### config.mk
export PLATFORM = ihp-sg13g2
export DESIGN_NAME = sync_fifo_ctrl
export DESIGN_NICKNAME = d
export VERILOG_FILES = /design/src/rtl/sync_fifo_ctrl.sv
export SDC_FILE = /design/constraint.sdc
export NUM_CORES = 1
export LEC_CHECK = 0
export BUFFER_PORTS_ARGS = -buffer_cell sg13g2_buf_2
export CORE_MARGIN = 17
export CORE_UTILIZATION = 35
export CTS_BUF_LIST = sg13g2_buf_16
export DETAILED_ROUTE_END_ITERATION = 8
export PLACE_DENSITY_LB_ADDON = 0.2
export SYNTH_ARGS = -nofsm -noshare
export SYNTH_HDL_FRONTEND = slang
export SYNTH_SLANG_ARGS = --single-unit
export TNS_END_PERCENT = 50
### constraint.sdc
create_clock -name clk -period 1.47 [get_ports clk]
set_input_delay 0.294 -clock clk [delete_from_list [all_inputs] [get_ports clk]]
set_output_delay 0.294 -clock clk [all_outputs]
set_load 0.03 [all_outputs]
### src/rtl/sync_fifo_ctrl.sv
// Single-clock FIFO with occupancy count, programmable almost-flags,
// sticky overflow/underflow errors and a selectable show-ahead or registered read port.
module sync_fifo_ctrl #(
    parameter int DSIZE         = 8,
    parameter int ASIZE         = 3,
    parameter int FWFT          = 1,
    parameter int AFULL_THRESH  = (1 << ASIZE) - 1,
    parameter int AEMPTY_THRESH = 1
) (
    input  logic             clk,
    input  logic             rst,
    input  logic [DSIZE-1:0] wdata,
    input  logic             winc,
    output logic             wfull,
    output logic             walmost_full,
    output logic             wovf,
    input  logic             rinc,
    output logic [DSIZE-1:0] rdata,
    output logic             rvalid,
    output logic             rempty,
    output logic             ralmost_empty,
    output logic             runf,
    output logic [ASIZE:0]   count
);

    localparam int MEMDEPTH = 1 << ASIZE;
    localparam logic [ASIZE:0] DEPTH_CNT  = (ASIZE + 1)'(MEMDEPTH);
    localparam logic [ASIZE:0] AFULL_CNT  = (ASIZE + 1)'(AFULL_THRESH);
    localparam logic [ASIZE:0] AEMPTY_CNT = (ASIZE + 1)'(AEMPTY_THRESH);

    logic [DSIZE-1:0] mem [MEMDEPTH];

    logic [ASIZE:0] wptr_reg;
    logic [ASIZE:0] wptr_next;
    logic [ASIZE:0] rptr_reg;
    logic [ASIZE:0] rptr_next;
    logic [ASIZE:0] count_reg;
    logic [ASIZE:0] count_next;
    logic           wovf_reg;
    logic           wovf_next;
    logic           runf_reg;
    logic           runf_next;
    logic           wr_en;
    logic           rd_en;

    // Status flags come only from the registered count, so a request is
    // accepted or rejected against the state settled at the previous edge.
    assign wfull         = (count_reg == DEPTH_CNT);
    assign rempty        = (count_reg == '0);
    assign walmost_full  = (count_reg >= AFULL_CNT);
    assign ralmost_empty = (count_reg <= AEMPTY_CNT);
    assign wovf          = wovf_reg;
    assign runf          = runf_reg;
    assign count         = count_reg;

    // Requests arriving while reset is asserted are dropped outright.
    assign wr_en = winc && !wfull && !rst;
    assign rd_en = rinc && !rempty && !rst;

    always_comb begin
        wptr_next  = wptr_reg;
        rptr_next  = rptr_reg;
        count_next = count_reg;
        wovf_next  = wovf_reg | (winc && wfull);
        runf_next  = runf_reg | (rinc && rempty);
        if (wr_en) begin
            wptr_next = wptr_reg + 1'b1;
        end
        if (rd_en) begin
            rptr_next = rptr_reg + 1'b1;
        end
        case ({wr_en, rd_en})
            2'b10:   count_next = count_reg + 1'b1;
            2'b01:   count_next = count_reg - 1'b1;
            default: count_next = count_reg;
        endcase
    end

    always_ff @(posedge clk) begin
        if (rst) begin
            wptr_reg  <= '0;
            rptr_reg  <= '0;
            count_reg <= '0;
            wovf_reg  <= 1'b0;
            runf_reg  <= 1'b0;
        end else begin
            wptr_reg  <= wptr_next;
            rptr_reg  <= rptr_next;
            count_reg <= count_next;
            wovf_reg  <= wovf_next;
            runf_reg  <= runf_next;
        end
    end

    // Storage is deliberately not reset.
    always_ff @(posedge clk) begin
        if (wr_en) begin
            mem[wptr_reg[ASIZE-1:0]] <= wdata;
        end
    end

    generate
        if (FWFT != 0) begin : g_show_ahead
            // Head entry is presented combinationally; valid whenever non-empty.
            assign rdata  = mem[rptr_reg[ASIZE-1:0]];
            assign rvalid = !rempty;
        end else begin : g_registered
            logic [DSIZE-1:0] rdata_reg;
            logic             rvalid_reg;

            always_ff @(posedge clk) begin
                if (rst) begin
                    rdata_reg  <= '0;
                    rvalid_reg <= 1'b0;
                end else begin
                    rvalid_reg <= rd_en;
                    if (rd_en) begin
                        rdata_reg <= mem[rptr_reg[ASIZE-1:0]];
                    end
                end
            end

            assign rdata  = rdata_reg;
            assign rvalid = rvalid_reg;
        end
    endgenerate

    // Occupancy must always agree with the pointer distance.
    a_count_matches_ptrs: assert property (@(posedge clk) disable iff (rst)
        count_reg == (wptr_reg - rptr_reg));

endmodule

Word-level counts from Yosys, hierarchy flattened
Memories as Yosys holds them, arrays and structs flattened. A register that Yosys moved wholly into a read port is not among the register bits. Cells that the tools add are included.

Bits in registers: 14. Memory bits (writable): 64. Output and inout bits: 19. Logic and storage cells: 33. Memories: 1.

Memories: mem (words 8, bits a word 8, rd ports 1, clocked after Yosys merged registers in 1, write ports 1, RTL line 31) `logic [DSIZE-1:0] mem [MEMDEPTH];`.

Add/subtract/negate cells: 4. $lt $le $gt $ge: 2. Equal/unequal tests: 3. Mux-type cells: 5. Bitwise logic cells: 2. Reductions and logical operators: 11.

Operator list (count): $add 4x1->4 const B (3); $pmux 4 s2 (1); $logic_and 1x1->1 (6); $mux 3 (2); $eq 4x4->1 const B (1); $ge 4x3->1 const B (1); $le 4x1->1 const B (1); $logic_not 4->1 (1); $sub 4x1->4 const B (1); $logic_not 1->1 (3); $eq 2x1->1 const B (1); $eq 2x2->1 const B (1); $mux 1 (2); $or 1x1->1 (2); $reduce_bool 2->1 (1).

Logic depth before layout (Yosys ltp)
Gate-level depths: netlist of run 1.

Depth in word-level cells: 6. Depth in mapped cells: 6. Gate-level depth less buffers: 6.

Worst setup path before layout of run 1
No wires, ideal clock.

Kind: register -> register. Start point: reg count_reg[2], in the netlist count[2]. End point: reg with a tool-made name. Library setup time: 0.125 ns. Arrival: 1.400 ns. Required time: 1.345 ns. Slack: -0.056 ns. Cell stages (with the launch flop): 7. Buffers on the path: 0. Path through: dfrbpq_1 > nor3_1 > and2_1 > inv_1 > nand4_1 > xor2_1 > nor2_1.

RTL lines: start, declared (RTL line 37) `logic [ASIZE:0] count_reg;`; start signal, assigned (RTL line 89) `count_reg <= count_next;`.

==> results.cfg, run 1 <==
[cells_and_area]
fillers = 1014
layout.nets = 397
diodes = 0
layout-drive-gt1-share_pct = 16.7
fin_util_pct = 45.8
syn2layout_area_growth_pct = 25.3
seqCellArea_um2 = 3870
final_cells = 384
multi_input_area_um2 = 2620
largest_reg_flops = 64

[grt]
grtUsageTotal_pct = 5.12
first_global_vias = 2536
antenna_found_initial = 0
grt-ovfl-total = 0
grt_max_degree = 17
grt_pass1_wl_um = 16400

[die]
tap_cells = 0
start_util_pct = 36.6
core_um2 = 18200
dieArea_um2 = 29500
ios = 31
rows = 35
fp.dieW_um = 172
fp.dieH_um = 172

[worst_hold_path]
worstHoldPathCells = 2
hp-class = input port to flip-flop
hold_start = rst

[sta]
fin_crit_sh_pct = 93.5
tns_ns = 0
report.final.slew_viol_count = 0
fin_hold_ws_ns = 0.249
timing.fmax_mhz = 727
final-hold-violation-count = 0
rsz0062_at_grt = false
fin_skew_ns = 0.0145
slew_headroom_pct = 86.2
drv_fanout = 1
tightest_slew_ns = 0.347
post-route-min-period_ns = 1.38
setup_viol = 0

[outcome]
status = complete, but fails checks
violations = max-fanout violations

[worst_setup_path]
crit_path_max_fanout = 8
crit_required_ns = 1.18
worstPathCellList = buf_8, mux4_1, mux2_1, buf_2
reg2reg_depth = 5
critPathMaxStageDelay_ns = 0.26
criticalPathCategory = flip-flop to primary output
cp-end-kind = primary output
start_kind = flip-flop
cp_slowest_cell = dfrbpq_2
reg2reg_from = count[1]$_SDFFE_PP0P_
crit_arrival_ns = 1.08

[yosys]
yosysSeqAreaShare_pct = 58.3
synthCells = 255
synth_cell_types = 26
yosys-top-cells-area = dfrbpq_1 (58%), mux2_1 (20%), mux4_1 (9.2%)
synth-seq-cells = 79
yosysWarningCount = 1
syn-mean-instance-area_um2 = 26.0
synth_top_cell_by_area = dfrbpq_1
netlist_area_um2 = 6640
synth_top_area_share_pct = 58.3

[placed_design]
port_buffers = 30
hpwlAfterDp_um = 7200
dp_cells = 366
routabilityCongestion = 0.489

[routing]
drc = 0
drt_pass1_iterations = 5
via_per_inst = 5.80
metal3_length_um = 4980
drt-wirelength-per-cell_um = 26.8
ant_nets = 0
first_iter_violations = 72
totalWireLength_um = 10300
vias = 2227
wl_metal2_um = 5270
wl_metal4_um = 46

[clock_network]
cts_max_path_buffers = 2
clkSinkCount = 79
clkTransAtPathRegs_ns = 0.02
cts_root_buf = buf_16
clock_latency_ns = 0.22
htreeDepth = 4
cts_tree = done
cts_buffers = 17

[job]
cap_violations = 0

[pwr]
ir_drop_uv = 9320
p_leak_nw = 673
power_density_nw_per_um2 = 730
total_power_w = 0.00608
-- critical path: cells and delay by family (launching register included) --
| family | cells | cell delay (ns) |
|---|---|---|
| buffers and inverters | 2 | 0.25 |
| flip-flops | 1 | 0.26 |
| multiplexers | 2 | 0.36 |
-- path summary, 6_finish.rpt --
kind,slack [ns],end
worst max-delay path,0.09,rdata[7]
worst min-delay path,0.25,count[1]$_SDFFE_PP0P_
worst max register to register,0.15,mem[2][4]$_DFFE_PP_
worst min register to register,0.28,runf$_SDFF_PP0_
-- cells by family (layout without fill, tap and decap cells) --
family,Yosys count,after routing,share of synthesized area (%)
mux,89,89,29.1
flops,79,79,58.3
simple gates,47,47,6.94
buf+inv,19,70,2.24
compound gates,16,16,2.43
xor+xnor,4,4,0.874
other cells,1,79,0.109
-- cell usage in the layout (no fill, tap or decap), types with 4 or more instances in the layout --
cell type  netlist  layout
tiehi            1      79
dfrbpq_1        79      77
mux2_1          73      73
buf_2            7      37
buf_16           0      17
mux4_1          16      16
nor2_1           9       9
a21oi_1          8       8
buf_1            6       7
inv_1            5       6
nand4_1          6       6
nand3_1          6       6
nand2_1          5       5
and2_1           4       4
nor2b_1          4       4
nand2b_1         4       4
o21ai_1          4       4
-- cell type report --
type                            instances  share of cell area, %
Clock buffer                           17                   9.27
Clock inverter                          1                 0.0654
Inverter                                5                  0.327
Multi-Input combinational cell        156                   31.5
Sequential cell                        79                   46.6
Tie cell                               79                   6.89
Timing Repair Buffer                   47                   5.39
-- through the flow --
step / setup WS [ns] / instance area, um^2
finish: 0.0950 / 8320
global route: 0.00259 / 8320
CTS: 0.00757 / 8320
detailed placement: 0.0999 / 7540
global placement: 0.108 / 7540
floorplan: 0.138 / 7210
-- timing repair --
action / in CTS / in global routing
hold endpoints to repair: 0 / 0
setup buffers: 0 / 0
endpoints found under the setup margin: 7 / 6
gates resized for setup: 2 / 1
hold buffers: 0 / 0
-- layer usage --
metal	share of wire (%)	global-route usage [%]	vias up
Metal3	48	9.10	21
Metal5	0	0	-
Metal1	-	-	1197
Metal2	51	11.6	1009
Metal4	0.45	0	0
-- cells in the mapped netlist (all sizes together) --
cell type and number:
dfrbpq 79, mux4 16, inv 5, o21ai 4, nand3b 1, mux2 73
nor2b 4, xor2 3, nor2 9, a221oi 1, nand4 6, and2 4
nand2 5, nand2b 4, nor4 3, tiehi 1, xnor2 1, or2 3
nor3 2, a21o 3, buf 14, a21oi 8, nand3 6
-- report_power, final --
| group | internal, W | switching [W] |
|---|---|---|
| logic | 0.000255 | 0.000208 |
| clock network | 0.00167 | 0.000685 |
| registers | 0.00318 | 0.0000787 |
Note: power is estimated with default switching activity, not from simulation.
==> run 2, diff against run 1 <==
--- a/config.mk
+++ b/config.mk
@@ -8,7 +8,7 @@
 export BUFFER_PORTS_ARGS = -buffer_cell sg13g2_buf_2
 export CORE_MARGIN = 17
 export CORE_UTILIZATION = 35
-export CTS_BUF_LIST = sg13g2_buf_16
+export CTS_BUF_LIST = sg13g2_buf_8
 export DETAILED_ROUTE_END_ITERATION = 8
 export PLACE_DENSITY_LB_ADDON = 0.2
 export SYNTH_ARGS = -nofsm -noshare
==> results.cfg, run 2 (synthesis results as in run 1) <==
[clock_network]
cts_root_buf = buf_8
cts_buffers = 17
htreeDepth = 4
cts_max_path_buffers = 2
cts_tree = done
clock_latency_ns = 0.23
clkTransAtPathRegs_ns = 0.03
clkSinkCount = 79

[worst_hold_path]
worstHoldPathCells = 2
hp-class = input port to flip-flop

[die]
dieArea_um2 = 29500
core_um2 = 18200
start_util_pct = 36.6
ios = 31
rows = 35
fp.dieH_um = 172
tap_cells = 0
fp.dieW_um = 172

[worst_setup_path]
start_kind = flip-flop
cp-end-kind = primary output
worst-r2r-setup-slack_ns = 0.15
criticalPathCategory = flip-flop to primary output
crit_path_max_fanout = 8
crit_arrival_ns = 1.04
reg2reg_depth = 5
crit_required_ns = 1.18

[outcome]
violations = max-fanout violations
status = complete, but fails checks

[pwr]
p_leak_nw = 682
ir_drop_uv = 3870
power_density_nw_per_um2 = 642

[routing]
totalWireLength_um = 10300
drc = 0
via_per_inst = 5.69
first_iter_violations = 55
drt-wirelength-per-cell_um = 26.7
drt_pass1_iterations = 4
vias = 2202
ant_nets = 0

[cells_and_area]
syn2layout_area_growth_pct = 20.1
layout-drive-gt1-share_pct = 16.5
largest_reg_flops = 64
layout_commonest_cell = tiehi
diodes = 0
final_cell_mix = tiehi (79), dfrbpq_1 (77), mux2_1 (73)
layout.nets = 400
fin_util_pct = 43.9

[sta]
timing.fmax_mhz = 747
fin_skew_ns = 0.00696
final-hold-violation-count = 0
tightest_slew_ns = 0.350
drv_fanout = 1
fin_crit_sh_pct = 91.1
tns_ns = 0
setup_viol = 0
report.final.slew_viol_count = 0
slew_headroom_pct = 86.1
rsz0062_at_grt = false
post-route-min-period_ns = 1.34

[placed_design]
port_buffers = 30
hpwlAfterDp_um = 7200
routabilityCongestion = 0.489

[grt]
first_global_vias = 2548
grtUsageTotal_pct = 5.09
grt_pass1_wl_um = 16400
antenna_found_initial = 0
grt-ovfl-total = 0
grt_max_degree = 17

[job]
cap_violations = 0
run 2: report_power, final:
| part | internal (W) | switching [W] | total (W) |
|---|---|---|---|
| sequential | 0.00318 | 0.0000781 | 0.00326 |
| combinational | 0.000255 | 0.000208 | 0.000463 |
| clock | 0.000842 | 0.000551 | 0.00139 |
| total | 0.00428 | 0.000837 | 0.00511 |
run 2: worst max-delay path, stage by stage (launching register included):
cell      delay [ns]
dfrbpq_2        0.26
buf_4           0.18
mux4_1          0.15
mux2_1          0.12
buf_2           0.11
run 2: area by class of cell:
class                   instances  area [um^2]
flip-flops and latches         79         3870
multi-input cells             156         2620
inverters                       5         27.2
tie cells                      79          573
clock inverters                 1         5.44
repair buffers                 50          470
fillers                      1049        10200
clock buffers                  17          401
run 2: timing repair:
action                     4_1_cts  5_1_grt
setup endpoints to repair        7        1
resized for setup                3        0
hold buffers                     0        0
setup buffers                    0        3
pin swaps                        0        0
run 2: worst paths after layout:
check                                      startpoint               endpoint
worst max-delay path                        flip-flop               rdata[7]
worst min-delay path                              rst  count[1]$_SDFFE_PP0P_
worst max register to register  count[1]$_SDFFE_PP0P_    mem[5][1]$_DFFE_PP_
worst min register to register        runf$_SDFF_PP0_        runf$_SDFF_PP0_
run 2: metrics by stage:
stage	setup slack (ns)	std cells	hold WS, ns	total power [W]	cell area [um^2]
after global placement	0.108	366	0.270	0.00375	7540
after global routing	0.0405	387	0.234	0.00529	7970
final	0.131	387	0.244	0.00511	7970
after floorplan	0.138	333	0.299	0.00361	7210
after detailed placement	0.0999	366	0.279	0.00375	7540
after CTS	0.0483	384	0.232	0.00516	7950
run 2: per-layer routing:
layer	up-vias	global-route usage (%)	routed length, um
Metal4	0	0	47
Metal3	12	9.04	4950
Metal1	1203	-	-
Metal5	-	0	0
Metal2	987	11.5	5350
==> run 3, diff against run 2 <==
==> constraint.sdc (replaced) <==
create_clock -name clk -period 1.47 [get_ports clk]
set_input_delay 0.294 -clock clk [delete_from_list [all_inputs] [get_ports clk]]
set_output_delay 0.294 -clock clk [all_outputs]
set_load 0.05 [all_outputs]
==> results.cfg, run 3 (synthesis results as in run 1) <==
[grt]
grt-ovfl-total = 0
first_global_vias = 2452
grtUsageTotal_pct = 5.05
grt_max_degree = 17
grt_pass1_wl_um = 16300
antenna_found_initial = 0

[worst_setup_path]
worst-r2r-setup-slack_ns = 0.24
criticalPathCategory = flip-flop to primary output
reg2reg_depth = 5
cp-end-kind = primary output
timing.rr.end = mem[6][2]$_DFFE_PP_
crit_path_max_fanout = 3
crit_end = rdata[7]
start_kind = flip-flop
reg2reg_from = count[0]$_SDFFE_PP0P_
crit_required_ns = 1.18
crit_arrival_ns = 1.08

[sta]
slew_headroom_pct = 87.6
rsz0062_at_grt = false
tns_ns = 0
setup_viol = 0
post-route-min-period_ns = 1.38
report.final.slew_viol_count = 0
timing.fmax_mhz = 726
fin_crit_sh_pct = 93.7
setup_ws_ns = 0.0928
tightest_slew_ns = 0.312
fin_skew_ns = 0.00896
drv_fanout = 1
final-hold-violation-count = 0

[pwr]
ir_drop_uv = 5070
power_density_nw_per_um2 = 647
p_leak_nw = 672
total_power_w = 0.00524

[worst_hold_path]
hp-class = input port to flip-flop

[placed_design]
placed_cell_area_um2 = 7560
routabilityCongestion = 0.495
port_buffers = 30
dp_cells = 373
hpwlAfterDp_um = 7360
pre_cts_ws_ns = -0.0136

[routing]
ant_nets = 0
wl_metal2_um = 5420
vias = 2174
totalWireLength_um = 10200
drt_pass1_iterations = 4
wl_metal4_um = 26
first_iter_violations = 46
drc = 0
metal3_length_um = 4730
drt-wirelength-per-cell_um = 25.1
via_per_inst = 5.37

[cells_and_area]
final_cells = 405
syn2layout_area_growth_pct = 21.9
layout.nets = 404
largest_reg_flops = 64
fillers = 1069
diodes = 0
stdcell_area_um2 = 8100
layout_commonest_cell = tiehi
final_cell_mix = tiehi (79), dfrbpq_1 (74), mux2_1 (73)
layout-drive-gt1-share_pct = 17.0

[die]
fp.dieW_um = 172
fp.dieH_um = 172
rows = 35
core_um2 = 18200
start_util_pct = 36.6
dieArea_um2 = 29500
tap_cells = 0
ios = 31

[outcome]
violations = max-fanout violations
status = complete, but fails checks

[clock_network]
clock_latency_ns = 0.23
clkSinkCount = 79
cts_tree = done
cts_root_buf = buf_8
cts_max_path_buffers = 2
htreeDepth = 4
cts_buffers = 17
clkTransAtPathRegs_ns = 0.03
hold_buffers = 0

[job]
cap_violations = 0
[run 3: changes by cell type in the layout (fill, tap and decap cells not counted), sizes merged]
| cell | change |
|---|---|
| buf | +4 |
| inv | +14 |
[run 3: metal layers]
layer	GRT usage [%]	vias up	part of all wire (%)
Metal3	8.66	10	46
Metal4	0	0	0.26
Metal5	0	-	0
Metal1	-	1222	-
Metal2	11.9	942	53
[run 3: cell type report]
type,instances,area (um^2),share of cell area [%]
sequential,79,3880,47.9
clock inverter,15,81.6,1.01
timing repair buffer,54,503,6.21
tie,79,573,7.08
inverter,5,29.0,0.359
multi-input combinational,156,2630,32.5
clock buffer,17,401,4.95
[run 3: report_power, final]
part | total, W | switching, W | internal [W]
combinational | 0.000514 | 0.000256 | 0.000258
clock | 0.00147 | 0.000593 | 0.000872
sequential | 0.00326 | 0.0000791 | 0.00318
total | 0.00524 | 0.000928 | 0.00431
[run 3: timing repair]
item,in CTS,in global routing
cloned,0,0
setup buffers,0,0
endpoints found under the setup margin,8,10
gates resized for setup,4,6
[run 3: worst max-delay path, cell delays in order, from the launching register on]
cell and delay [ns]:
dfrbpq_2 0.22, buf_4 0.13, mux4_1 0.23, mux2_1 0.13
buf_2 0.14
[run 3: worst min path at each step]
stage                        startpoint               endpoint  slack, ns  cells after the start
floorplan           mem[0][0]$_DFFE_PP_    mem[0][0]$_DFFE_PP_       0.30                      1
global placement        runf$_SDFF_PP0_        runf$_SDFF_PP0_       0.28                      2
detailed placement      runf$_SDFF_PP0_        runf$_SDFF_PP0_       0.28                      2
CTS                                 rst  count[3]$_SDFFE_PP0P_       0.21                      2
global route                        rst  count[1]$_SDFFE_PP0P_       0.23                      2
finish                              rst  count[3]$_SDFFE_PP0P_       0.23                      2
[run 3: through the flow]
stage | hold slack (ns) | utilization (%)
after global routing | 0.228 | 44.6
final | 0.228 | 44.6
after detailed placement | 0.283 | 41.6
after floorplan | 0.299 | -
after CTS | 0.213 | 44.4
after global placement | 0.276 | 41.6
